File: src/rtl/mx_pkg.sv
// Shared types and helpers for MX element normalisation.
// Struct typedefs here are sized for the default 8-bit/3-bit element configuration.
package mx_pkg;

  function automatic int clog2_p1(input int n);
    return $clog2(n) + 1;
  endfunction

  localparam int DEF_WIDTH_I = 8;
  localparam int DEF_MAN_W   = 3;
  localparam int DEF_LZ_W    = $clog2(DEF_WIDTH_I + 1);
  localparam int DEF_EXP_W   = clog2_p1(DEF_WIDTH_I);

  typedef struct packed {
    logic                   valid;
    logic                   sign;
    logic [DEF_WIDTH_I-1:0] mag;
    logic [DEF_LZ_W-1:0]    lz;
  } norm_s1_t;

  typedef struct packed {
    logic                 valid;
    logic                 sign;
    logic [DEF_EXP_W-1:0] exp;
    logic [DEF_MAN_W-1:0] man;
    logic                 zero;
  } norm_s2_t;

endpackage

File: src/rtl/clz_int.sv
// Count leading zeros of an unsigned value; an all-zero input returns width.
module clz_int #(
  parameter int width = 8,
  parameter int lz_w  = $clog2(width + 1)
) (
  input  logic [width-1:0] value,
  output logic [lz_w-1:0]  lz
);

  // Scan upward so the highest set bit is the last one to write lz.
  always_comb begin
    lz = lz_w'(width);
    for (int i = 0; i < width; i++) begin
      if (value[i]) lz = lz_w'(width - 1 - i);
    end
  end

endmodule

File: src/rtl/int_norm_pipe.sv
// Two-stage valid/ready pipeline turning a signed integer into sign/exponent/mantissa.
// Build option: define NORM_ROUND_EN for round-to-nearest-even on the fraction (default truncates).
module int_norm_pipe
  import mx_pkg::*;
#(
  parameter int width_i = 8,
  parameter int man_w   = 3,
  parameter int exp_w   = clog2_p1(width_i)
) (
  input  logic               i_clk,
  input  logic               i_rst,
  input  logic               i_valid,
  output logic               o_ready,
  input  logic [width_i-1:0] i_num,
  output logic               o_valid,
  input  logic               i_ready,
  output logic               o_sign,
  output logic [exp_w-1:0]   o_exp,
  output logic [man_w-1:0]   o_man,
  output logic               o_zero
);

  localparam int lz_w = $clog2(width_i + 1);

  typedef struct packed {
    logic               valid;
    logic               sign;
    logic [width_i-1:0] mag;
    logic [lz_w-1:0]    lz;
  } s1_reg_t;

  typedef struct packed {
    logic             valid;
    logic             sign;
    logic [exp_w-1:0] exp;
    logic [man_w-1:0] man;
    logic             zero;
  } s2_reg_t;

  s1_reg_t s1_q;
  s2_reg_t s2_q;

  logic               en;
  logic               in_sign;
  logic [width_i-1:0] in_mag;
  logic [lz_w-1:0]    in_lz;

  // The whole pipe advances together; a stalled output freezes stage 1 as well.
  assign en      = !s2_q.valid || i_ready;
  assign o_ready = en;

  // Negating the most negative value wraps back to 2^(width_i-1), which is the correct magnitude.
  assign in_sign = i_num[width_i-1];
  assign in_mag  = in_sign ? -i_num : i_num;

  clz_int #(
    .width(width_i),
    .lz_w (lz_w)
  ) u_clz (
    .value(in_mag),
    .lz   (in_lz)
  );

  logic [width_i-1:0] sh;
  logic [man_w-1:0]   frac;
  logic [exp_w-1:0]   exp_base;
  logic               is_zero;
  logic [exp_w-1:0]   s2_exp;
  logic [man_w-1:0]   s2_man;
  logic               unused_sh;

  assign sh        = s1_q.mag << s1_q.lz;
  assign frac      = sh[width_i-2 -: man_w];
  assign is_zero   = (s1_q.mag == '0);
  assign exp_base  = is_zero ? '0 : exp_w'(width_i - 1 - int'(s1_q.lz));
  assign unused_sh = ^sh;

`ifdef NORM_ROUND_EN
  logic [width_i-1:0] rest;
  logic               guard;
  logic               sticky;
  logic               round_up;
  logic [man_w:0]     frac_sum;

  // Bits below the fraction, top-aligned: guard is the MSB, sticky the OR of the others.
  assign rest     = sh << (man_w + 1);
  assign guard    = rest[width_i-1];
  assign sticky   = |rest[width_i-2:0];
  assign round_up = guard && (sticky || frac[0]);
  assign frac_sum = {1'b0, frac} + (man_w + 1)'(round_up);
  assign s2_man   = frac_sum[man_w-1:0];
  assign s2_exp   = exp_base + exp_w'(frac_sum[man_w]);
`else
  assign s2_man   = frac;
  assign s2_exp   = exp_base;
`endif

  always_ff @(posedge i_clk or posedge i_rst) begin
    if (i_rst) begin
      s1_q <= '0;
      s2_q <= '0;
    end else if (en) begin
      s1_q.valid <= i_valid;
      s1_q.sign  <= in_sign;
      s1_q.mag   <= in_mag;
      s1_q.lz    <= in_lz;
      s2_q.valid <= s1_q.valid;
      s2_q.sign  <= s1_q.sign && !is_zero;
      s2_q.exp   <= s2_exp;
      s2_q.man   <= s2_man;
      s2_q.zero  <= is_zero;
    end
  end

  assign o_valid = s2_q.valid;
  assign o_sign  = s2_q.sign;
  assign o_exp   = s2_q.exp;
  assign o_man   = s2_q.man;
  assign o_zero  = s2_q.zero;

endmodule

File: config.mk
export PLATFORM = asap7
export DESIGN_NAME = int_norm_pipe
export DESIGN_NICKNAME = d
export VERILOG_FILES = /design/src/rtl/mx_pkg.sv /design/src/rtl/clz_int.sv /design/src/rtl/int_norm_pipe.sv
export SDC_FILE = /design/constraint.sdc
export NUM_CORES = 1
export LEC_CHECK = 0
export BUFFER_PORTS_ARGS = -buffer_cell BUFx2_ASAP7_75t_R
export CORE_UTILIZATION = 45
export CORNER = TC
export CTS_CLUSTER_DIAMETER = 5
export DETAILED_ROUTE_END_ITERATION = 10
export PLACE_DENSITY = 0.74
export SYNTH_ARGS = -nofsm -noshare
export SYNTH_HDL_FRONTEND = slang
export SYNTH_SLANG_ARGS = --single-unit
File: constraint.sdc
# times in ps, capacitances in fF
create_clock -name i_clk -period 400 [get_ports i_clk]
set_clock_uncertainty 5 [all_clocks]
set_input_delay 0 -clock i_clk [delete_from_list [all_inputs] [get_ports i_clk]]
set_output_delay 0 -clock i_clk [all_outputs]
set_load 0.5 [all_outputs]
==> run metrics, run 1 <==
status=finished, final reports clean; routed via count divided by cell count=around 5.8; total setup violations reported at the end of the flow=0; maximum number of pins on one net before global-route repair=25; number of antenna cells inserted=0; Routability Congestion=0.4908; Antenna Nets Post-Route=0; nets=231; switching power total=0.00006555 W; Fin. Hold Viols=0; combinational cell fraction of total power=0.382; summed instance area of the synthesized netlist=between 20 and 25 um^2; Worst IR Drop VDD=~1.3 mV; number of violations of the max-capacitance limit=0; Largest delay share family, worst path=buffers and inverters; fin worst setup slack=119.9 ps; synthesized area per cell=0.1365 um^2; max-slew headroom at the worst pin=0.3717; core occupancy in the finished layout=0.5713; largest cells by area after synthesis=DFFASRHQNx1_ASAP7_75t_R 42%, AO21x1_ASAP7_75t_R 5.7%, OA21x2_ASAP7_75t_R 5.2%; Worst Setup Slack post-DPL=about 140 ps; top cell types by occurrence after synthesis=24 x DFFASRHQNx1_ASAP7_75t_R, 24 x INVx1_ASAP7_75t_R, 14 x AO21x1_ASAP7_75t_R; count of H-tree levels built during CTS=1; TritonCTS Sinks=24; part of the total power dissipated in sequential elements=0.450; DIE AREA=between 70 and 80 um^2; CTS Root Buffer Type=BUFx2_ASAP7_75t_R; overflow left after global routing=0; WP data required=a little under 400 ps; number of DRC violations after detailed routing=0; path type of the worst min-delay path=in2reg; vias in the first global route=1471; top fanout value on the critical path=15; height of the die=8.901 um; Die Span X=8.901 um; global-route wire length before repair=626 um; DR iter-0 viols=23; final critical path time including I/O delays and setup=between 200 and 300 ps; Power Internal=0.0001211 W; leakage power total=16.55 nW; longest individual stage delay on the worst path=around 76 ps; Post-CTS Setup Bufs=0; part of the total power dissipated in the clock network=0.168; hold-fix buffer count after cts=21; post-route clock period utilization=0.7004; type of the worst setup path=reg2out; GR Util All Layers=0.06117; total power divided by cell area=7056 mW/mm^2; combined buffer and inverter count along the critical path=3; clock input transition at the sequential cells of the worst setup and hold paths=44 ps; clock network latency to the later pin of the worst-skew pair=51 ps; number of flip-flops and latches in the synthesized netlist=24; crit path max-delay cell type=DFFASRHQNx1_ASAP7_75t_R; Distinct cells, synth=26; Syn Inst Count=157; setup_tns=0 ps; top flip-flop cell by instance count after synthesis=DFFASRHQNx1_ASAP7_75t_R; Site Rows=25; Final Slew Violations=0; DR vias=1545; share of the synthesized area in the top cell type=0.4245; HPWL reported at the end of detailed placement=265.3 um; port buffer count=22; total power of the final layout=0.0001866 W; area growth from synthesis to layout=23.40%; Max Freq=3570 MHz; pin slew with the least headroom to its limit=201.0 ps; number of instances resized during post-cts repair=0; share of final-layout standard cells stronger than drive strength 1=0.3716; most area-hungry cell type in the Yosys netlist=DFFASRHQNx1_ASAP7_75t_R; fraction of synthesis flops using an asynchronous set or reset pin=1.000; Core Footprint=46.29 um^2; sequential-to-total area share from yosys stat=0.4245; CP arrival=275 ps; number of placed I/O pins=23; Startpoint Class=flip-flop; Setup crit end kind=output pin; first-pass iteration count of the detailed router=4; CTS tree=done; WL/cell=1.347 um; Yosys warning count=1; setup repair after global routing missed its margin=false; Initial Util=0.4630; net switching share of the total power=0.3512; maximum root-to-sink buffer count=2; Post-Route WL=361 um; number of clock buffers inserted by TritonCTS=3; series of cell instances along the critical path=NOR2x1 -> INVx1 -> BUFx3 -> BUFx2
## cell families (layout without fill, tap and decap cells)
kind of cell	count (synthesis)	after routing	share of synthesized area
DFF	24	24	0.4245
and+or+nand+nor	39	39	0.1619
xor gates and xnor gates	6	6	0.04626
buffers and inverters	35	73	0.09796
AOI/OAI and AO/OA	52	52	0.2673
other	1	24	0.002041
## flip-flops by register name (all words and copies together) (netlist names)
name and count:
o_sign 1, s1_q 14, o_exp 4, o_valid 1, o_zero 1, o_man 3
## layer usage
| layer | vias up | share of wire | wire (um) | GRT usage |
|---|---|---|---|---|
| M1 | 620 | - | - | - |
| M2 | 843 | 0.38 | 136 | 0.1312 |
| M3 | 69 | 0.50 | 180 | 0.1257 |
| M4 | 13 | 0.086 | 31 | 0.01586 |
| M5 | 0 | 0.036 | 13 | 0.02436 |
| M6 | 0 | 0 | 0 | 0 |
| M7 | - | 0 | 0 | 0 |
## tightest hold or removal path, stage by stage
cell and delay (ps):
BUFx2_ASAP7_75t_R 15, BUFx2_ASAP7_75t_R 30, NAND2x1_ASAP7_75t_R 24, OAI21x1_ASAP7_75t_R 10
## path summary, 6_finish.rpt
check	startpoint	endpoint	slack, ps	cells past startpoint
min in group asynchronous	i_rst	o_exp[3]	4	3
max in group asynchronous	i_rst	s1_q[4]	347	3
worst max-delay path	o_valid	o_ready	120	4
worst min register to register	o_exp[3]	o_exp[3]	51	1
worst max register to register	o_valid	o_man[0]	127	6
worst min-delay path	i_num[7]	s1_q[12]	2	4
## metrics by stage
step	hold slack (ps)	instances	area, um^2
2_1_floorplan	2.898	180	22.44
3_3_place_gp	19.63	243	24.63
3_5_place_dp	20.03	243	24.63
4_1_cts	0.04372	268	26.45
5_1_grt	1.722	268	26.45
6_report	1.763	268	26.45
## placed cells by master, fill, tap and decap left out, types with 4 or more instances in the layout
cell                     count
NOR2x1_ASAP7_75t_R           8
XNOR2x2_ASAP7_75t_R          4
DFFASRHQNx1_ASAP7_75t_R     24
OR3x1_ASAP7_75t_R            4
INVx1_ASAP7_75t_R           24
AND2x2_ASAP7_75t_R           7
NAND2x1_ASAP7_75t_R         11
OAI21x1_ASAP7_75t_R          4
OA211x2_ASAP7_75t_R          8
OA21x2_ASAP7_75t_R          11
AO22x1_ASAP7_75t_R           4
AO21x1_ASAP7_75t_R          14
TIEHIx1_ASAP7_75t_R         24
AND3x1_ASAP7_75t_R           4
OAI22x1_ASAP7_75t_R          4
BUFx2_ASAP7_75t_R           46
## power by group through the flow
stage | Clock, W | Sequential (W) | Combinational [W]
5_1_grt | 0.0000334 | 0.0000849 | 0.0000758
4_1_cts | 0.0000319 | 0.0000841 | 0.0000717
3_3_place_gp | 0 | 0.0000860 | 0.0000674
6_report | 0.0000313 | 0.0000840 | 0.0000714
2_1_floorplan | 0 | 0.0000822 | 0.0000582
3_5_place_dp | 0 | 0.0000862 | 0.0000677
## area by class of cell
class,instances,area [um^2]
fill,267,19.84
multi-input combinational,97,10.19
sequential,24,9.098
timing repair buffer,45,3.310
tap,50,1.458
inverter,24,1.050
tie,24,1.050
clock buffer,3,0.2187
clock inverter,1,0.07290
No activity file was read; power rests on OpenSTA's default activity.
==> inputs of run 2 (changes only) <==
--- a/config.mk
+++ b/config.mk
@@ -10,7 +10,7 @@
 export CORNER = TC
 export CTS_CLUSTER_DIAMETER = 5
 export DETAILED_ROUTE_END_ITERATION = 10
-export PLACE_DENSITY = 0.74
+export PLACE_DENSITY = 0.76
 export SYNTH_ARGS = -nofsm -noshare
 export SYNTH_HDL_FRONTEND = slang
 export SYNTH_SLANG_ARGS = --single-unit
==> constraint.sdc (replaced) <==
# times in ps, capacitances in fF
create_clock -name i_clk -period 242 [get_ports i_clk]
set_clock_uncertainty 5 [all_clocks]
set_input_delay 0 -clock i_clk [delete_from_list [all_inputs] [get_ports i_clk]]
set_output_delay 0 -clock i_clk [all_outputs]
set_load 0.5 [all_outputs]
==> run metrics, run 2 (synthesized netlist as in run 1, its figures left out) <==
count of H-tree levels built during CTS=1 (unchanged); Core Footprint=46.29 um^2 (unchanged); CTS tree=done; most used cells in the layout excluding fill and tap cells=44 x BUFx2_ASAP7_75t_R, 24 x INVx1_ASAP7_75t_R, 24 x DFFASRHQNx1_ASAP7_75t_R, 24 x TIEHIx1_ASAP7_75t_R, 14 x AO21x1_ASAP7_75t_R; Startpoint Class=flip-flop; type of the worst setup path=reg2reg; leakage power total=17.37 nW (+5.0%); series of cell instances along the critical path=NOR2x1 -> INVx1 -> BUFx6f -> NAND2x1 -> OAI22x1 -> BUFx2; Largest delay share family, worst path=buffers and inverters; total power divided by cell area=11650 mW/mm^2 (+65%); post-route clock period utilization=0.9474; Power Internal=0.0002051 W (+69%); clock network latency to the later pin of the worst-skew pair=51 ps (about the same); first-pass iteration count of the detailed router=3 (-1); switching power total=0.0001088 W (+66%); crit path max-delay cell type=DFFASRHQNx1_ASAP7_75t_R; Die Span X=8.901 um (unchanged); area growth from synthesis to layout=25.71%; number of DRC violations after detailed routing=0 (unchanged); WP data required=278 ps (-117 ps); clock input transition at the sequential cells of the worst setup and hold paths=45 ps (about the same); max-slew headroom at the worst pin=0.3826 (+0.01089); core occupancy in the finished layout=0.5820 (+0.01071); most common library cell in the layout ignoring fill and taps=BUFx2_ASAP7_75t_R; Site Rows=25 (unchanged); Worst IR Drop VDD=2.722 mV (+110%); status=finished, final reports clean; number of placed I/O pins=23 (unchanged); total setup violations reported at the end of the flow=0 (unchanged); Fin. Hold Viols=0 (unchanged); total power of the final layout=0.0003138 W (+68%); longest individual stage delay on the worst path=73 ps (-3 ps); Post-Route WL=346 um (-4.2%); Largest register FFs=14 (unchanged); number of clock buffers inserted by TritonCTS=3 (unchanged); nets=235 (+1.7%); routed via count divided by cell count=5.585 (-3.1%); WL/cell=1.272 um (-5.6%); DR iter-0 viols=41 (+78%); Antenna Nets Post-Route=0 (unchanged); Setup crit end kind=flip-flop; count of fill cells added during filler insertion=261 (-2.2%); number of violations of the max-capacitance limit=0 (unchanged); Max Freq=between 4000 and 5000 MHz; setup repair after global routing missed its margin=false; final critical path time including I/O delays and setup=about 230 ps; GR Util All Layers=0.05840 (-0.002770); overflow left after global routing=0 (unchanged); Post-CTS Setup Bufs=0 (unchanged); top fanout value on the critical path=19 (+4); part of the total power dissipated in the clock network=0.164 (-0.004); part of the total power dissipated in sequential elements=0.430 (-0.020); number of antenna cells inserted=0 (unchanged); combined area of the multi-input logic cells=10.19 um^2 (unchanged); height of the die=8.901 um (unchanged); pin slew with the least headroom to its limit=197.6 ps (-3.486 ps); path type of the worst min-delay path=in2reg; HPWL reported at the end of detailed placement=263.6 um (-0.64%); Most flops, register=s1_q; CP arrival=265 ps (-10 ps); Initial Util=0.4630 (unchanged); DR vias=1519 (-1.7%); global-route wire length before repair=607 um (-3.0%); vias in the first global route=1434 (-2.5%); share of final-layout standard cells stronger than drive strength 1=0.3829 (+0.01132); DIE AREA=79.23 um^2 (unchanged); CTS Root Buffer Type=BUFx2_ASAP7_75t_R; port buffer count=22 (unchanged); maximum number of pins on one net before global-route repair=25 (unchanged); Routability Congestion=0.4888 (-0.41%); register cell area after layout=9.098 um^2 (unchanged); combined buffer and inverter count along the critical path=3 (unchanged); combinational cell fraction of total power=0.407 (+0.025); TritonCTS Sinks=24 (unchanged); net switching share of the total power=0.3465 (-0.004702); Final Slew Violations=0 (unchanged); maximum root-to-sink buffer count=2 (unchanged); setup_tns=0 ps (unchanged)
run 2: cell types whose count changed in the layout (fill, tap and decap cells not counted), sizes merged:
| cell | change |
|---|---|
| BUF | +4 |
run 2: final timing paths:
| check | cells after the start | startpoint | to | slack [ps] |
|---|---|---|---|---|
| min in group asynchronous | 3 | i_rst | o_exp[3] | 3 |
| max in group asynchronous | 3 | i_rst | s1_q[6] | 191 |
| max | 6 | o_valid | s1_q[11] | 13 |
| min reg2reg | 1 | o_exp[3] | o_exp[3] | 49 |
| min | 5 | i_num[5] | s1_q[9] | 0.9 |
| max reg2reg | 6 | o_valid | s1_q[11] | 13 |
run 2: final cells by class:
type	instances	share of cell area
Clock buffer	3	0.008117
Clock inverter	1	0.002706
Inverter	24	0.03896
Multi-Input combinational cell	97	0.3782
Sequential cell	24	0.3377
Tap cell	50	0.05411
Tie cell	24	0.03896
Timing Repair Buffer	49	0.1412
run 2: metrics by stage:
stage | hold WS (ps) | cell area [um^2] | instances | setup WS (ps)
after floorplan | 2.898 | 22.44 | 180 | 13.03
after global placement | 19.74 | 25.27 | 249 | 18.85
after detailed placement | 20.01 | 25.27 | 249 | 18.32
after CTS | 1.079 | 26.94 | 272 | 15.75
after global routing | 1.907 | 26.94 | 272 | 7.309
final | 0.9177 | 26.94 | 272 | 12.73
run 2: power by group through the flow:
stage	registers [W]	clock network [W]	logic [W]
floorplan	0.000136	0	0.0000962
global placement	0.000138	0	0.000122
detailed placement	0.000139	0	0.000122
CTS	0.000135	0.0000518	0.000128
global route	0.000136	0.0000553	0.000135
finish	0.000135	0.0000514	0.000128
run 2: what timing repair did:
action                     in CTS  in global routing
gates resized for setup         0                  0
hold buffers                   19                  0
setup endpoints to repair       0                  0
hold endpoints to repair       43                  0
run 2: routing by layer:
layer  part of all wire  vias up  track usage  wire length, um
M6                    0        0            0                0
M2                 0.39      823       0.1310              136
M5                0.026        0      0.01495                9
M3                 0.50       60       0.1204              174
M4                0.075        9      0.01638               26
M7                    0        -            0                0
M1                    -      627            -                -
run 2: worst min-delay path, cell delays in order:
cell	delay (ps)
BUFx2_ASAP7_75t_R	15
BUFx2_ASAP7_75t_R	22
XNOR2x1_ASAP7_75t_R	17
OAI21x1_ASAP7_75t_R	9
BUFx2_ASAP7_75t_R	17
==> inputs of run 3 (changes only) <==
--- a/config.mk
+++ b/config.mk
@@ -10,6 +10,7 @@
 export CORNER = TC
 export CTS_CLUSTER_DIAMETER = 5
 export DETAILED_ROUTE_END_ITERATION = 10
+export GPL_TIMING_DRIVEN = 0
 export PLACE_DENSITY = 0.76
 export SYNTH_ARGS = -nofsm -noshare
 export SYNTH_HDL_FRONTEND = slang
==> run metrics, run 3 (synthesized netlist as in run 1, its figures left out) <==
total power of the final layout=0.0003164 W (+0.83%); nets=241 (+2.6%); DR vias=1571 (+3.4%); Site Rows=25 (unchanged); max-slew headroom at the worst pin=0.3892 (+0.006545); RR Endpoint=o_man[2]; combined area of the multi-input logic cells=10.25 um^2 (+0.57%); longest individual stage delay on the worst path=73 ps (about the same); post-route clock period utilization=0.9655 (+0.01807); most common library cell in the layout ignoring fill and taps=BUFx2_ASAP7_75t_R; clock network latency to the later pin of the worst-skew pair=50 ps (about the same); cell depth of the worst flop-to-flop path=6 (unchanged); fin worst setup slack=8.360 ps (-4.373 ps); switching power total=0.0001098 W (+0.98%); overflow left after global routing=0 (unchanged); CP dominant cell by count=AO21x1_ASAP7_75t_R; setup slack on the worst flop-to-flop path=8 ps (-4 ps); DIE AREA=79.23 um^2 (unchanged); Fin. Hold Viols=0 (unchanged); total setup violations reported at the end of the flow=0 (unchanged); TritonCTS Sinks=24 (unchanged); top fanout value on the critical path=10 (-9); CP arrival=279 ps (+14 ps); number of DRC violations after detailed routing=0 (unchanged); clock input transition at the sequential cells of the worst setup and hold paths=42 ps (-3 ps); Most flops, register=s1_q; first-pass iteration count of the detailed router=4 (+1); port buffer count=18 (-18%); CTS Root Buffer Type=BUFx2_ASAP7_75t_R; routed via count divided by cell count=5.651 (+1.2%); instance area at placement=25.21 um^2 (-0.23%); Routability Congestion=0.4917 (+0.59%); setup repair after global routing missed its margin=false; Post-Route WL=357 um (+3.2%); area growth from synthesis to layout=28.71%; Largest register FFs=14 (unchanged); series of cell instances along the critical path=BUFx2 -> NOR2x1 -> AO21x1 -> AO21x1 -> OA21x2 -> AO32x1; share of final-layout standard cells stronger than drive strength 1=0.4079 (+0.02501); vias in the first global route=1502 (+4.7%); part of the total power dissipated in sequential elements=0.423 (-0.007); beginning of the critical path=s1_q[0]; number of placed I/O pins=23 (unchanged); Worst Setup Slack post-DPL=-13.87 ps (-32.19 ps); path type of the worst min-delay path=in2async; leakage power total=18.11 nW (+4.3%); type of the worst setup path=reg2reg; Worst IR Drop VDD=2.600 mV (-4.5%); Setup crit end kind=flip-flop; status=finished, final reports clean; WP data required=287 ps (+9 ps); HPWL reported at the end of detailed placement=267.8 um (+1.6%); DR iter-0 viols=15 (-63%); Max Freq=4280 MHz (-1.9%); Initial Util=0.4630 (unchanged); Startpoint Class=flip-flop; Antenna Nets Post-Route=0 (unchanged); register cell area after layout=9.098 um^2 (unchanged); Core Footprint=46.29 um^2 (unchanged); final critical path time including I/O delays and setup=233.6 ps (+4.373 ps); combinational cell fraction of total power=0.418 (+0.011); global-route wire length before repair=642 um (+5.8%); net switching share of the total power=0.3471 (+0.0005193); final std cells w/o fill=278 (+2.2%); crit path max-delay cell type=DFFASRHQNx1_ASAP7_75t_R; source of the worst register-to-register timing path=s1_q[0]; Final Slew Violations=0 (unchanged); count of fill cells added during filler insertion=251 (-3.8%); placed cells=248 (-0.40%); maximum root-to-sink buffer count=2 (unchanged); number of antenna cells inserted=0 (unchanged); most used cells in the layout excluding fill and tap cells=50 x BUFx2_ASAP7_75t_R, 24 x DFFASRHQNx1_ASAP7_75t_R, 24 x TIEHIx1_ASAP7_75t_R; part of the total power dissipated in the clock network=0.160 (-0.004); height of the die=8.901 um (unchanged); number of violations of the max-capacitance limit=0 (unchanged); pin slew with the least headroom to its limit=195.5 ps (-2.094 ps); CTS tree=done; WL/cell=1.284 um (+0.95%); Power Internal=0.0002066 W (+0.75%); post-route cell area=27.59 um^2 (+2.4%); total power divided by cell area=11470 mW/mm^2 (-1.5%); maximum number of pins on one net before global-route repair=25 (unchanged); Die Span X=8.901 um (unchanged); number of clock buffers inserted by TritonCTS=3 (unchanged); GR Util All Layers=0.06231 (+0.003912); count of H-tree levels built during CTS=1 (unchanged)
==> run 3: cell count changes in the layout (fill, tap and decap cells not counted) <==
cell                previous run  this run
BUFx3_ASAP7_75t_R              6         4
INVx3_ASAP7_75t_R              1         2
NOR2x1_ASAP7_75t_R             8         7
INVx1_ASAP7_75t_R             24        23
NOR2x2_ASAP7_75t_R             0         1
BUFx2_ASAP7_75t_R             44        50
BUFx6f_ASAP7_75t_R             2         4
==> run 3: worst max-delay path by stage <==
stage / slack [ps] / to
global placement: -11 / s1_q[11]
finish: 8 / o_man[2]
detailed placement: -14 / s1_q[11]
CTS: 5 / o_ready
floorplan: 13 / s1_q[11]
global route: 0.7 / o_man[2]
==> run 3: area by class of cell <==
cell class	instances	area share
multi-input cells	97	0.3716
plain buffers	11	0.04070
tie cells	24	0.03805
clock buffers	3	0.007928
well taps	50	0.05285
repair buffers	44	0.1173
inverters	24	0.03911
flip-flops and latches	24	0.3298
clock inverters	1	0.002643
==> run 3: critical path, delay by kind of cell (launching register included) <==
kind	cells	cell delay, ps
DFF	1	73
buffers and inverters	1	38
AOI/OAI and AO/OA	4	102
and+or+nand+nor	1	17
==> run 3: per-layer routing <==
layer	global-route usage	vias to the layer above	wire (um)
M1	-	640	-
M2	0.1314	849	134
M3	0.1306	70	179
M4	0.01744	12	31
M5	0.02270	0	11
M6	0	0	0
M7	0	-	0
==> run 3: power by group through the flow <==
stage	Combinational, W	Sequential (W)	Clock [W]
final	0.000132	0.000134	0.0000505
after global routing	0.000140	0.000135	0.0000559
after CTS	0.000131	0.000134	0.0000519
after detailed placement	0.000121	0.000137	0
after global placement	0.000119	0.000137	0
after floorplan	0.0000962	0.000136	0
==> run 3: per-stage QoR <==
step	utilization	TNS [ps]	hold WS [ps]
after CTS	0.5902	0	0.04566
after global placement	0.5446	-15.76	19.69
after detailed placement	0.5446	-23.25	20.30
final	0.5959	0	3.170
after floorplan	-	0	2.898
after global routing	0.5959	0	1.883
==> run 3: repair_timing <==
| action | 4_1_cts | 5_1_grt |
|---|---|---|
| hold buffers | 22 | 2 |
| endpoints found under the setup margin | 8 | 1 |
| gates cloned | 0 | 0 |
| resized for setup | 5 | 1 |
| hold endpoints to repair | 39 | 2 |
| pin swaps | 0 | 1 |
| setup buffers | 1 | 1 |
